$ cat config.mk
export PLATFORM = ihp-sg13g2
export DESIGN_NAME = sound_i2s_rx
export DESIGN_NICKNAME = d
export VERILOG_FILES = /design/src/rtl/sound_i2s_rx.sv
export SDC_FILE = /design/constraint.sdc
export NUM_CORES = 1
export LEC_CHECK = 0
export BUFFER_PORTS_ARGS = -buffer_cell sg13g2_buf_2
export CORE_MARGIN = 18
export CORE_UTILIZATION = 35
export CTS_CLUSTER_DIAMETER = 120
export DETAILED_ROUTE_END_ITERATION = 10
export PLACE_DENSITY_LB_ADDON = 0.05
export SLEW_MARGIN = 10
export SYNTH_ARGS = -nofsm -noshare
export SYNTH_HDL_FRONTEND = slang
export SYNTH_SLANG_ARGS = --single-unit
$ cat constraint.sdc
create_clock -name clk_74a -period 2.1 [get_ports clk_74a]
set_input_delay 0 -clock clk_74a [delete_from_list [all_inputs] [get_ports clk_74a]]
set_output_delay 0 -clock clk_74a [all_outputs]
set_load 0.02 [all_outputs]
$ cat src/rtl/sound_i2s_rx.sv
// I2S receiver: oversamples SCLK/LRCK/DATA in the clk_74a domain, frames 32-bit slots and
// emits each locked left/right pair with a one-cycle valid strobe.
module sound_i2s_rx #(
    parameter int unsigned CHANNEL_WIDTH = 15,
    parameter bit          SIGNED_OUTPUT = 1'b0,
    parameter int unsigned SCLK_TIMEOUT  = 256
) (
    input  logic                     clk_74a,
    input  logic                     reset_n,
    input  logic                     i2s_sclk,
    input  logic                     i2s_lrck,
    input  logic                     i2s_data,
    output logic [CHANNEL_WIDTH-1:0] audio_l,
    output logic [CHANNEL_WIDTH-1:0] audio_r,
    output logic                     audio_valid,
    output logic                     locked,
    output logic                     frame_err
);

    localparam int unsigned TW = $clog2(SCLK_TIMEOUT + 1);

    if (CHANNEL_WIDTH < 1 || CHANNEL_WIDTH > 16) begin : g_bad_width
        $error("sound_i2s_rx: CHANNEL_WIDTH must be 1..16");
    end
    if (CHANNEL_WIDTH == 16 && !SIGNED_OUTPUT) begin : g_bad_map
        $error("sound_i2s_rx: CHANNEL_WIDTH=16 requires SIGNED_OUTPUT=1");
    end

    typedef enum logic [1:0] {StIdle, StSync, StRun} state_e;

    // [0] metastable stage, [1] synced, [2] history
    logic [2:0] sclk_q, sclk_d;
    logic [2:0] lrck_q, lrck_d;
    logic [2:0] data_q, data_d;

    state_e                   state_q, state_d;
    logic                     lrck_prev_q, lrck_prev_d;
    logic [5:0]               bit_cnt_q, bit_cnt_d;
    logic [15:0]              shift_q, shift_d;
    logic [5:0]               prev_len_q, prev_len_d;
    logic                     prev_valid_q, prev_valid_d;
    logic [15:0]              pend_l_q, pend_l_d;
    logic                     pend_l_valid_q, pend_l_valid_d;
    logic                     locked_q, locked_d;
    logic [CHANNEL_WIDTH-1:0] audio_l_q, audio_l_d;
    logic [CHANNEL_WIDTH-1:0] audio_r_q, audio_r_d;
    logic                     valid_q, valid_d;
    logic                     ferr_q, ferr_d;
    logic [TW-1:0]            to_cnt_q, to_cnt_d;

    logic        strobe;
    logic        lrck_s;
    logic        data_s;
    logic        boundary;
    logic        lock_now;
    logic [5:0]  cnt_inc;
    logic [15:0] shift_in;

    function automatic logic [CHANNEL_WIDTH-1:0] map_word(input logic [15:0] w);
        logic [15:0] a;
        a = SIGNED_OUTPUT ? w : {w[14:0], 1'b0};
        return a[15 -: CHANNEL_WIDTH];
    endfunction

    // LRCK/DATA taken from the history stage: the value just before the synced SCLK rise.
    assign strobe   = sclk_q[1] & ~sclk_q[2];
    assign lrck_s   = lrck_q[2];
    assign data_s   = data_q[2];
    assign boundary = lrck_s != lrck_prev_q;
    assign cnt_inc  = (bit_cnt_q == 6'd63) ? 6'd63 : bit_cnt_q + 6'd1;
    assign shift_in = (bit_cnt_q < 6'd16) ? {shift_q[14:0], data_s} : shift_q;

    always_comb begin
        sclk_d         = {sclk_q[1:0], i2s_sclk};
        lrck_d         = {lrck_q[1:0], i2s_lrck};
        data_d         = {data_q[1:0], i2s_data};
        state_d        = state_q;
        lrck_prev_d    = lrck_prev_q;
        bit_cnt_d      = bit_cnt_q;
        shift_d        = shift_q;
        prev_len_d     = prev_len_q;
        prev_valid_d   = prev_valid_q;
        pend_l_d       = pend_l_q;
        pend_l_valid_d = pend_l_valid_q;
        locked_d       = locked_q;
        audio_l_d      = audio_l_q;
        audio_r_d      = audio_r_q;
        valid_d        = 1'b0;
        ferr_d         = 1'b0;
        lock_now       = locked_q;

        if (strobe) begin
            to_cnt_d = '0;
        end else if (to_cnt_q != TW'(SCLK_TIMEOUT)) begin
            to_cnt_d = to_cnt_q + TW'(1);
        end else begin
            to_cnt_d = to_cnt_q;
        end

        if (strobe) begin
            lrck_prev_d = lrck_s;
            unique case (state_q)
                StIdle: state_d = StSync;
                StSync: begin
                    // The slot in progress at start-up is never trusted.
                    if (boundary) begin
                        state_d   = StRun;
                        bit_cnt_d = '0;
                        shift_d   = '0;
                    end
                end
                StRun: begin
                    if (!boundary) begin
                        bit_cnt_d = cnt_inc;
                        shift_d   = shift_in;
                    end else begin
                        bit_cnt_d = '0;
                        shift_d   = '0;
                        if (cnt_inc < 6'd16) begin
                            ferr_d         = 1'b1;
                            locked_d       = 1'b0;
                            pend_l_valid_d = 1'b0;
                            prev_valid_d   = 1'b0;
                        end else begin
                            lock_now     = locked_q | (prev_valid_q && prev_len_q == cnt_inc);
                            locked_d     = lock_now;
                            prev_len_d   = cnt_inc;
                            prev_valid_d = 1'b1;
                            if (!lrck_prev_q) begin
                                pend_l_d       = shift_in;
                                pend_l_valid_d = 1'b1;
                            end else begin
                                if (pend_l_valid_q && lock_now) begin
                                    audio_l_d = map_word(pend_l_q);
                                    audio_r_d = map_word(shift_in);
                                    valid_d   = 1'b1;
                                end
                                pend_l_valid_d = 1'b0;
                            end
                        end
                    end
                end
                default: state_d = StIdle;
            endcase
        end else if (to_cnt_q == TW'(SCLK_TIMEOUT)) begin
            locked_d       = 1'b0;
            pend_l_valid_d = 1'b0;
            prev_valid_d   = 1'b0;
            state_d        = StIdle;
        end
    end

    always_ff @(posedge clk_74a) begin
        if (!reset_n) begin
            sclk_q         <= '0;
            lrck_q         <= '0;
            data_q         <= '0;
            state_q        <= StIdle;
            lrck_prev_q    <= 1'b0;
            bit_cnt_q      <= '0;
            shift_q        <= '0;
            prev_len_q     <= '0;
            prev_valid_q   <= 1'b0;
            pend_l_q       <= '0;
            pend_l_valid_q <= 1'b0;
            locked_q       <= 1'b0;
            audio_l_q      <= '0;
            audio_r_q      <= '0;
            valid_q        <= 1'b0;
            ferr_q         <= 1'b0;
            to_cnt_q       <= '0;
        end else begin
            sclk_q         <= sclk_d;
            lrck_q         <= lrck_d;
            data_q         <= data_d;
            state_q        <= state_d;
            lrck_prev_q    <= lrck_prev_d;
            bit_cnt_q      <= bit_cnt_d;
            shift_q        <= shift_d;
            prev_len_q     <= prev_len_d;
            prev_valid_q   <= prev_valid_d;
            pend_l_q       <= pend_l_d;
            pend_l_valid_q <= pend_l_valid_d;
            locked_q       <= locked_d;
            audio_l_q      <= audio_l_d;
            audio_r_q      <= audio_r_d;
            valid_q        <= valid_d;
            ferr_q         <= ferr_d;
            to_cnt_q       <= to_cnt_d;
        end
    end

    assign audio_l     = audio_l_q;
    assign audio_r     = audio_r_q;
    assign audio_valid = valid_q;
    assign locked      = locked_q;
    assign frame_err   = ferr_q;

endmodule

; After elaboration in Yosys (flattened, before gate mapping)
; Cells that the tools add are included.
[totals]
reg_bits = 99
latch_bits = 0
ram_bits = 0
romBits = 0
inputBits = 5
output_inout_bits = 33
word_cells = 84
n_memories = 0
[classes]
add_sub_neg = 2
mul = 0
div = 0
n_lt_le_gt_ge = 2
n_eq_ne = 12
n_shift = 0
mux = 28
bitwise = 9
reduce_logical = 14
[ops]
columns = cell, n
row1 = $mux W16, 3
row2 = $pmux W16 S2, 1
row3 = $mux W6, 3
row4 = $mux W1, 16
row5 = $lt A6 B5 Y1 const B, 2
row6 = $pmux W6 S2, 1
row7 = $add A9 B1 Y9 const B, 1
row8 = $eq A9 B9 Y1 const B, 1
row9 = $ne A9 B9 Y1 const B, 1
row10 = $reduce_and A3 Y1, 3
row11 = $reduce_and A4 Y1, 2
row12 = $not A1 Y1, 7
row13 = $add A6 B1 Y6 const B, 1
row14 = $eq A6 B6 Y1, 1
row15 = $eq A6 B6 Y1 const B, 1
row16 = $mux W2, 3
row17 = $pmux W2 S3, 1
row18 = $reduce_and A6 Y1, 1
row19 = $reduce_or A6 Y1, 1
row20 = $reduce_and A5 Y1, 1
row21 = $ne A2 B1 Y1 const B, 2
row22 = $ne A2 B2 Y1 const B, 2
row23 = $reduce_bool A2 Y1, 2
row24 = $ne A3 B3 Y1 const B, 1
row25 = other kinds (8), 9

; Depth between registers and ports, before layout
; Gate-level depths: netlist (run 1).
[logic_depth]
depth_word = 9
mapped_depth = 10
ltp_nobuf = 6

; Least setup slack after synthesis (run 1)
; OpenSTA, ideal clock, no wires.
[synth_path]
path_kind = reg-to-reg
start = register bit_cnt_q[2]
end = register audio_l_q[0], in the netlist audio_l[0]
setup_time_ns = 0.122
arrival_ns = 1.366
t_required_ns = 1.978
slack_ns = 0.613
path_stages_with_launch = 11
n_path_buf = 4
period_less_slack_ns = 1.487
path_cell_list = dfrbpq_1 -> buf_16 -> and4_1 -> buf_4 -> mux2_1 -> xnor2_1 -> nand4_1 -> o21ai_1 -> buf_8 -> buf_16 -> mux2_1
[synth_between]
elab_chain_len = 7
word_cells_on_any_way = 10
classes_between = 1 x add/sub / 1 x order compare / 2 x eq/ne / 1 x mux / 2 x bitwise / 3 x reduce/logical
[synth_rtl]
columns = element, line_no
row1 = start: declaration, 38  ; logic [5:0] bit_cnt_q, bit_cnt_d;
row2 = start signal: assignment, 178  ; bit_cnt_q <= bit_cnt_d;
row3 = $add A6 B1 Y6 / $eq A6 B6 Y1 (equally long branches), 70  ; assign cnt_inc = (bit_cnt_q == 6'd63) ? 6'd63 : bit_cnt_q + 6'd1;
row4 = $mux W6 (*), 70
row5 = "parallel branches: the longest is 4 deep, another holds $lt A6 B5 Y1", n/a
row6 = $reduce_and A6 Y1 (no source line) (*), n/a
row7 = end signal: assignment, 185  ; audio_l_q <= audio_l_d;
row8 = end: declaration, 45  ; logic [CHANNEL_WIDTH-1:0] audio_l_q, audio_l_d;
; Mark *: on every way between the ends.
; A chain may end at the register's enable or synchronous reset.

; Final worst setup path (run 1)
[layout_path]
start = register bit_cnt_q[0]
end = register audio_r_q[3], in the netlist audio_r[3]
[layout_between]
elab_chain_len = 7
word_cells_on_any_way = 12
classes_between = 1 x add/sub / 2 x order compare / 2 x eq/ne / 2 x mux / 2 x bitwise / 3 x reduce/logical
[layout_rtl]
columns = element, line_no
row1 = "parallel branches: the longest is 7 deep, another holds $add A6 B1 Y6", n/a
row2 = end signal: assignment, 186  ; audio_r_q <= audio_r_d;
row3 = end: declaration, 46  ; logic [CHANNEL_WIDTH-1:0] audio_r_q, audio_r_d;
; Parallel ways; which one is timed is not known.

==> flow_summary.toml, run 1 <==
[synth]
synthCells = 522
yosysSeqAreaShare_pct = 52.36
avgSynthCellArea_um2 = 17.57
ys_ff_latch = 98
netlist_area_mm2 = 0.009170
ys_types = 32
synth-warning-count = 1

[detailed_routing]
wl_metal4_um = 163
wl_metal2_um = 7887
route.metal3.wl_um = 6480
dr.first_iter.drc_count = 202
drtAntennaViolNets = 0
drc = 0
viasPerCell = 5.318
vias = 3701
wire_per_inst_um = 20.88
top_layer = "Metal4"
drt-pass1-iter-count = 4
wl_um = 14530

[worst_setup_path]
critPathArrivalTime_ns = 1.92
crit_type = "flop to flop"
slowest_delay_ns = 0.26
crit_family = "simple AND/OR/NAND/NOR gates"
endpoint_kind = "flop"
worst-path-max-fanout = 8
crit_chain = "buf_1 -> nand4_1 -> a21oi_1 -> and2_1 -> nand4_1 -> o21ai_1 -> buf_8 -> buf_1 -> mux2_1"
cp_slowest_cell = "nand4_1"
startpoint = "bit_cnt_q[0]"
cp.required_ns = 2.28
rr_startpoint = "bit_cnt_q[0]"
worst-path-buf-inv = 3
start_kind = "flop"

[sta]
drv_fanout = 1
max_freq_mhz = 574.5
post-route-period-util_pct = 82.88
rsz0062_at_grt = "no"
setup_viol = 0
relSlewSlack_pct = 84.33
min_period_ns = 1.741
final_hold_viol_count = 0
hold_ws_ns = 0.03566
skew_ns = 0.004228
fin_setup_tns_ns = 0
final_max_slew_viol_count = 0
worst_pin_slew_ns = 0.3929

[clock_tree]
cts_tree = "done"
clock_latency_ns = 0.30
cts-root-buf = "buf_8"
cts_buffers = 17
clk_path_buf_depth = 2
clkSinkCount = 98
h-tree-depth = 4
clkTransAtPathRegs_ns = 0.03
cts_resized = 0

[grt]
overflow = 0
grt_antenna_before_repair = 0
grt_max_degree = 17
grt_pass1_vias = 3923
grt_pass1_wl_um = 23950
grtUsageTotal_pct = 5.313

[run_status]
violations = "max-fanout violations"
status = "finished, violations left"

[finish]
syn_to_final_growth_pct = 18.74
drive_above_1_share_pct = 8.477
layout.nets = 689
fillCellCount = 1570
diodes = 0
fin_area_mm2 = 0.01089
final_cell_mix = "dfrbpq_1, tiehi, and2_1"

[floorplan]
io_pins = 38
start_util_pct = 35.81
fp-row-count = 42
die_y_um = 197.9
core_mm2 = 0.02560
nWellTaps = 0
fp.dieW_um = 197.9
die_area_mm2 = 0.03915

[pwr]
ir_drop_mv = 5.527
power.density_mw_per_mm2 = 399.8
leakage_nw = 970.0

[placed_design]
hpwl_um = 11110
port_buffers = 37
gp_congestion = 0.4505
placed_area_mm2 = 0.01001

[job]
maxCapViolCount = 0

[hold_path]
min_path_type = "input pin to flop"
hold_path.startpoint = "reset_n"
-- layer usage --
| metal | track usage, % | up-vias |
|---|---|---|
| Metal2 | 13.35 | 1627 |
| Metal3 | 8.432 | 26 |
| Metal1 | - | 2048 |
| Metal4 | 0 | 0 |
| Metal5 | 0 | - |
-- report_power, final --
part           total [W]  switching (W)  internal [W]
clock network    0.00174       0.000574       0.00116
logic          0.0000690      0.0000498     0.0000192
registers        0.00255     0.00000670       0.00254
total            0.00435       0.000630       0.00372
-- through the flow --
step                util (%)  setup slack, ns  std cells  power, W
global placement       39.11           0.3929        662  0.002636
global route           42.52           0.1455        696  0.004491
CTS                    42.52           0.3609        696  0.004403
finish                 42.52           0.3594        696  0.004353
detailed placement     39.11           0.3646        662  0.002637
floorplan                  -           0.6125        619  0.002619
-- synth_stat cells (all sizes together) --
library cell  number  area share [%]
nor2b              4            0.40
and2              81             8.0
nand2b            15             1.5
or2                3            0.30
mux2              42             8.3
a22oi              9             1.1
tiehi              1           0.079
a21oi             31             3.1
nor3              38             3.8
xor2               5            0.79
or3                1            0.14
nand3b             2            0.28
a21o               1            0.14
or4                3            0.47
o21ai             21             2.1
nand2             42             3.3
inv               16            0.95
nand3              8            0.79
nor2              41             3.3
nor4               3            0.36
nand4              6            0.71
buf               40             6.0
dfrbpq            98              52
xnor2              9             1.4
and4               2            0.32
-- sequential cells by signal, indices dropped and copies added, names as in the netlist, 2 cells and up --
register	cells
to_cnt_q	9
prev_len_q	6
lrck_q	3
state_q	2
bit_cnt_q	6
data_q	3
audio_r	15
pend_l_q	15
shift_q	15
sclk_q	3
audio_l	15
-- cell families (layout without fill, tap and decap cells) --
group           Yosys count  after routing  share of synthesized area, %
other cells               1             98                       0.07915
simple gates            249            249                         23.70
xor+xnor                 14             14                         2.216
mux                      42             42                         8.311
compound gates           62             62                         6.407
flops                    98             98                         52.36
buf+inv                  56            133                         6.925
-- final timing paths --
path                 to  slack (ns)  depth (start not counted)
max          audio_r[3]        0.36                          9
min          audio_l[5]        0.04                          3
max reg2reg  audio_r[3]        0.36                          9
min reg2reg   lrck_q[1]        0.26                          1
-- worst min-delay path: cells and delay by family --
| kind | cells | cell delay [ns] |
|---|---|---|
| buffers and inverters | 1 | 0.11 |
| muxes | 1 | 0.10 |
| and+or+nand+nor | 1 | 0.09 |
-- final cells by class --
type / count / area [um2] / area share [%]
Sequential cell: 98 / 4801 / 44.09
Multi-Input combinational cell: 367 / 3727 / 34.23
Clock buffer: 17 / 749.3 / 6.882
Timing Repair Buffer: 86 / 736.6 / 6.766
Tie cell: 98 / 711.2 / 6.532
Inverter: 16 / 87.09 / 0.7999
Clock inverter: 14 / 76.20 / 0.6999
-- what timing repair did --
| item | 4_1_cts | 5_1_grt |
|---|---|---|
| hold buffers | 3 | 0 |
| hold endpoints to repair | 3 | 0 |
| setup buffers | 0 | 0 |
Power figures use the tool's default switching activity.
==> inputs of run 2 (changes only) <==
clock period = 1.5 ns   (was 2.1 ns; I/O delays follow)
==> run 2 against run 1 <==
- the flow still finishes with violations (max-fanout violations)
- routed wire length grew 3.1%
- clock skew shrank 0.0012 ns
- global-route usage grew 0.16 points
- die area is the same
- register-to-register slack lost 0.29 ns
- sequential share of layout area shrank 1.8 points
- clock power grew 39%
- largest power group unchanged
==> flow_summary.toml, run 2 (same netlist as run 1, synthesis figures left out) <==
[grt]
grtUsageTotal_pct = 5.477
grt_pass1_vias = 4123
grt_pass1_wl_um = 25100
overflow = 0
grt_max_degree = 17
grt_antenna_before_repair = 0

[placed_design]
place_ws_ns = 0.007281
hpwl_um = 11620
port_buffers = 37
gp_congestion = 0.4521

[finish]
drive_above_1_share_pct = 11.28
syn_to_final_growth_pct = 23.94
final_common_cell = "tiehi"
layout.nets = 720
final_cell_mix = "tiehi, dfrbpq_1, and2_1"
diodes = 0

[worst_setup_path]
rr_startpoint = "bit_cnt_q[0]"
endpoint_kind = "flop"
r2r_cells = 9
crit_type = "flop to flop"
cp.required_ns = 1.68
start_kind = "flop"
startpoint = "bit_cnt_q[0]"
worst-path-max-fanout = 7
critPathArrivalTime_ns = 1.60

[pwr]
power.density_mw_per_mm2 = 535.9
pwr-share-comb_pct = 1.7
swShare_pct = 14.41
power_frac_clock_pct = 39.8
leakage_nw = 942.8
ir_drop_mv = 14.26
intPower_w = 0.005212
power_frac_seq_pct = 58.6
power_switching_w = 0.0008776

[clock_tree]
clk_path_buf_depth = 2
clock_latency_ns = 0.30
h-tree-depth = 4
cts_tree = "done"
cts-root-buf = "buf_8"
clkTransAtPathRegs_ns = 0.03
clkSinkCount = 98
cts_buffers = 17

[sta]
min_period_ns = 1.426
relSlewSlack_pct = 89.47
worst_pin_slew_ns = 0.2641
final_hold_viol_count = 0
skew_ns = 0.003061
drv_fanout = 1
max_freq_mhz = 701.1
post-route-period-util_pct = 95.09
fin_ws_ns = 0.07363
hold_ws_ns = 0.04686
final_max_slew_viol_count = 0
rsz0062_at_grt = "yes"
setup_viol = 0

[floorplan]
nWellTaps = 0
start_util_pct = 35.81
io_pins = 38
fp.dieW_um = 197.9
die_y_um = 197.9
fp-row-count = 42
die_area_mm2 = 0.03915
core_mm2 = 0.02560

[detailed_routing]
viasPerCell = 5.208
drt-pass1-iter-count = 4
wire_per_inst_um = 20.61
wl_um = 14980
drtAntennaViolNets = 0
drc = 0
dr.first_iter.drc_count = 52
vias = 3786

[hold_path]
min_path_type = "input pin to flop"
whs_path_depth = 3
hold_path.startpoint = "reset_n"

[run_status]
violations = "max-fanout violations"
status = "finished, violations left"

[job]
maxCapViolCount = 0
[run 2: cell count changes in the layout (fill, tap and decap cells not counted), sizes merged]
cell,delta
buf,+31
[run 2: worst paths after layout]
kind,to,slack [ns]
worst max-delay path,audio_r[0],0.07
worst min register to register,lrck_q[1],0.26
worst min-delay path,pend_l_q[14],0.05
worst max register to register,audio_r[0],0.07
[run 2: worst max-delay path, cell delays in order (launching register included)]
cell and delay, ns:
dfrbpq_1 0.18, buf_2 0.09, nand4_1 0.17, a21oi_1 0.14
and2_1 0.11, nand4_1 0.10, o21ai_1 0.15, buf_8 0.14
buf_8 0.09, mux2_1 0.15
[run 2: stage by stage]
stage	area [um2]	std cells	TNS [ns]	utilization (%)	total power (W)
3_5_place_dp	10280	689	0	40.16	0.003695
3_3_place_gp	10280	689	0	40.16	0.003694
4_1_cts	11160	723	0	43.58	0.006163
6_report	11370	727	0	44.39	0.006090
5_1_grt	11370	727	-0.8595	44.39	0.006283
2_1_floorplan	9874	619	0	-	0.003667
[run 2: what timing repair did]
action | CTS | global route
gates resized for setup | 0 | 20
setup buffers | 0 | 5
hold endpoints to repair | 3 | 0
setup endpoints to repair | 0 | 30
hold buffers | 3 | 0
[run 2: final cells by class]
type	instances	area (um2)
inverters	16	87.09
flip-flops and latches	98	4806
clock buffers	17	749.3
multi-input cells	367	3727
tie cells	98	711.2
clock inverters	14	76.20
fillers	1578	14240
repair buffers	117	1208
[run 2: metal layers]
| metal | GRT usage (%) | vias to the layer above | wire length, um |
|---|---|---|---|
| Metal3 | 9.296 | 33 | 6935 |
| Metal4 | 0 | 0 | 122 |
| Metal1 | - | 2119 | - |
| Metal2 | 12.99 | 1634 | 7924 |
| Metal5 | 0 | - | 0 |
[run 2: power groups by stage]
stage | Combinational [W] | Sequential (W) | Clock [W]
CTS | 0.000100 | 0.00357 | 0.00250
finish | 0.000101 | 0.00357 | 0.00242
floorplan | 0.0000685 | 0.00360 | 0
detailed placement | 0.0000950 | 0.00360 | 0
global placement | 0.0000944 | 0.00360 | 0
global route | 0.000119 | 0.00357 | 0.00260
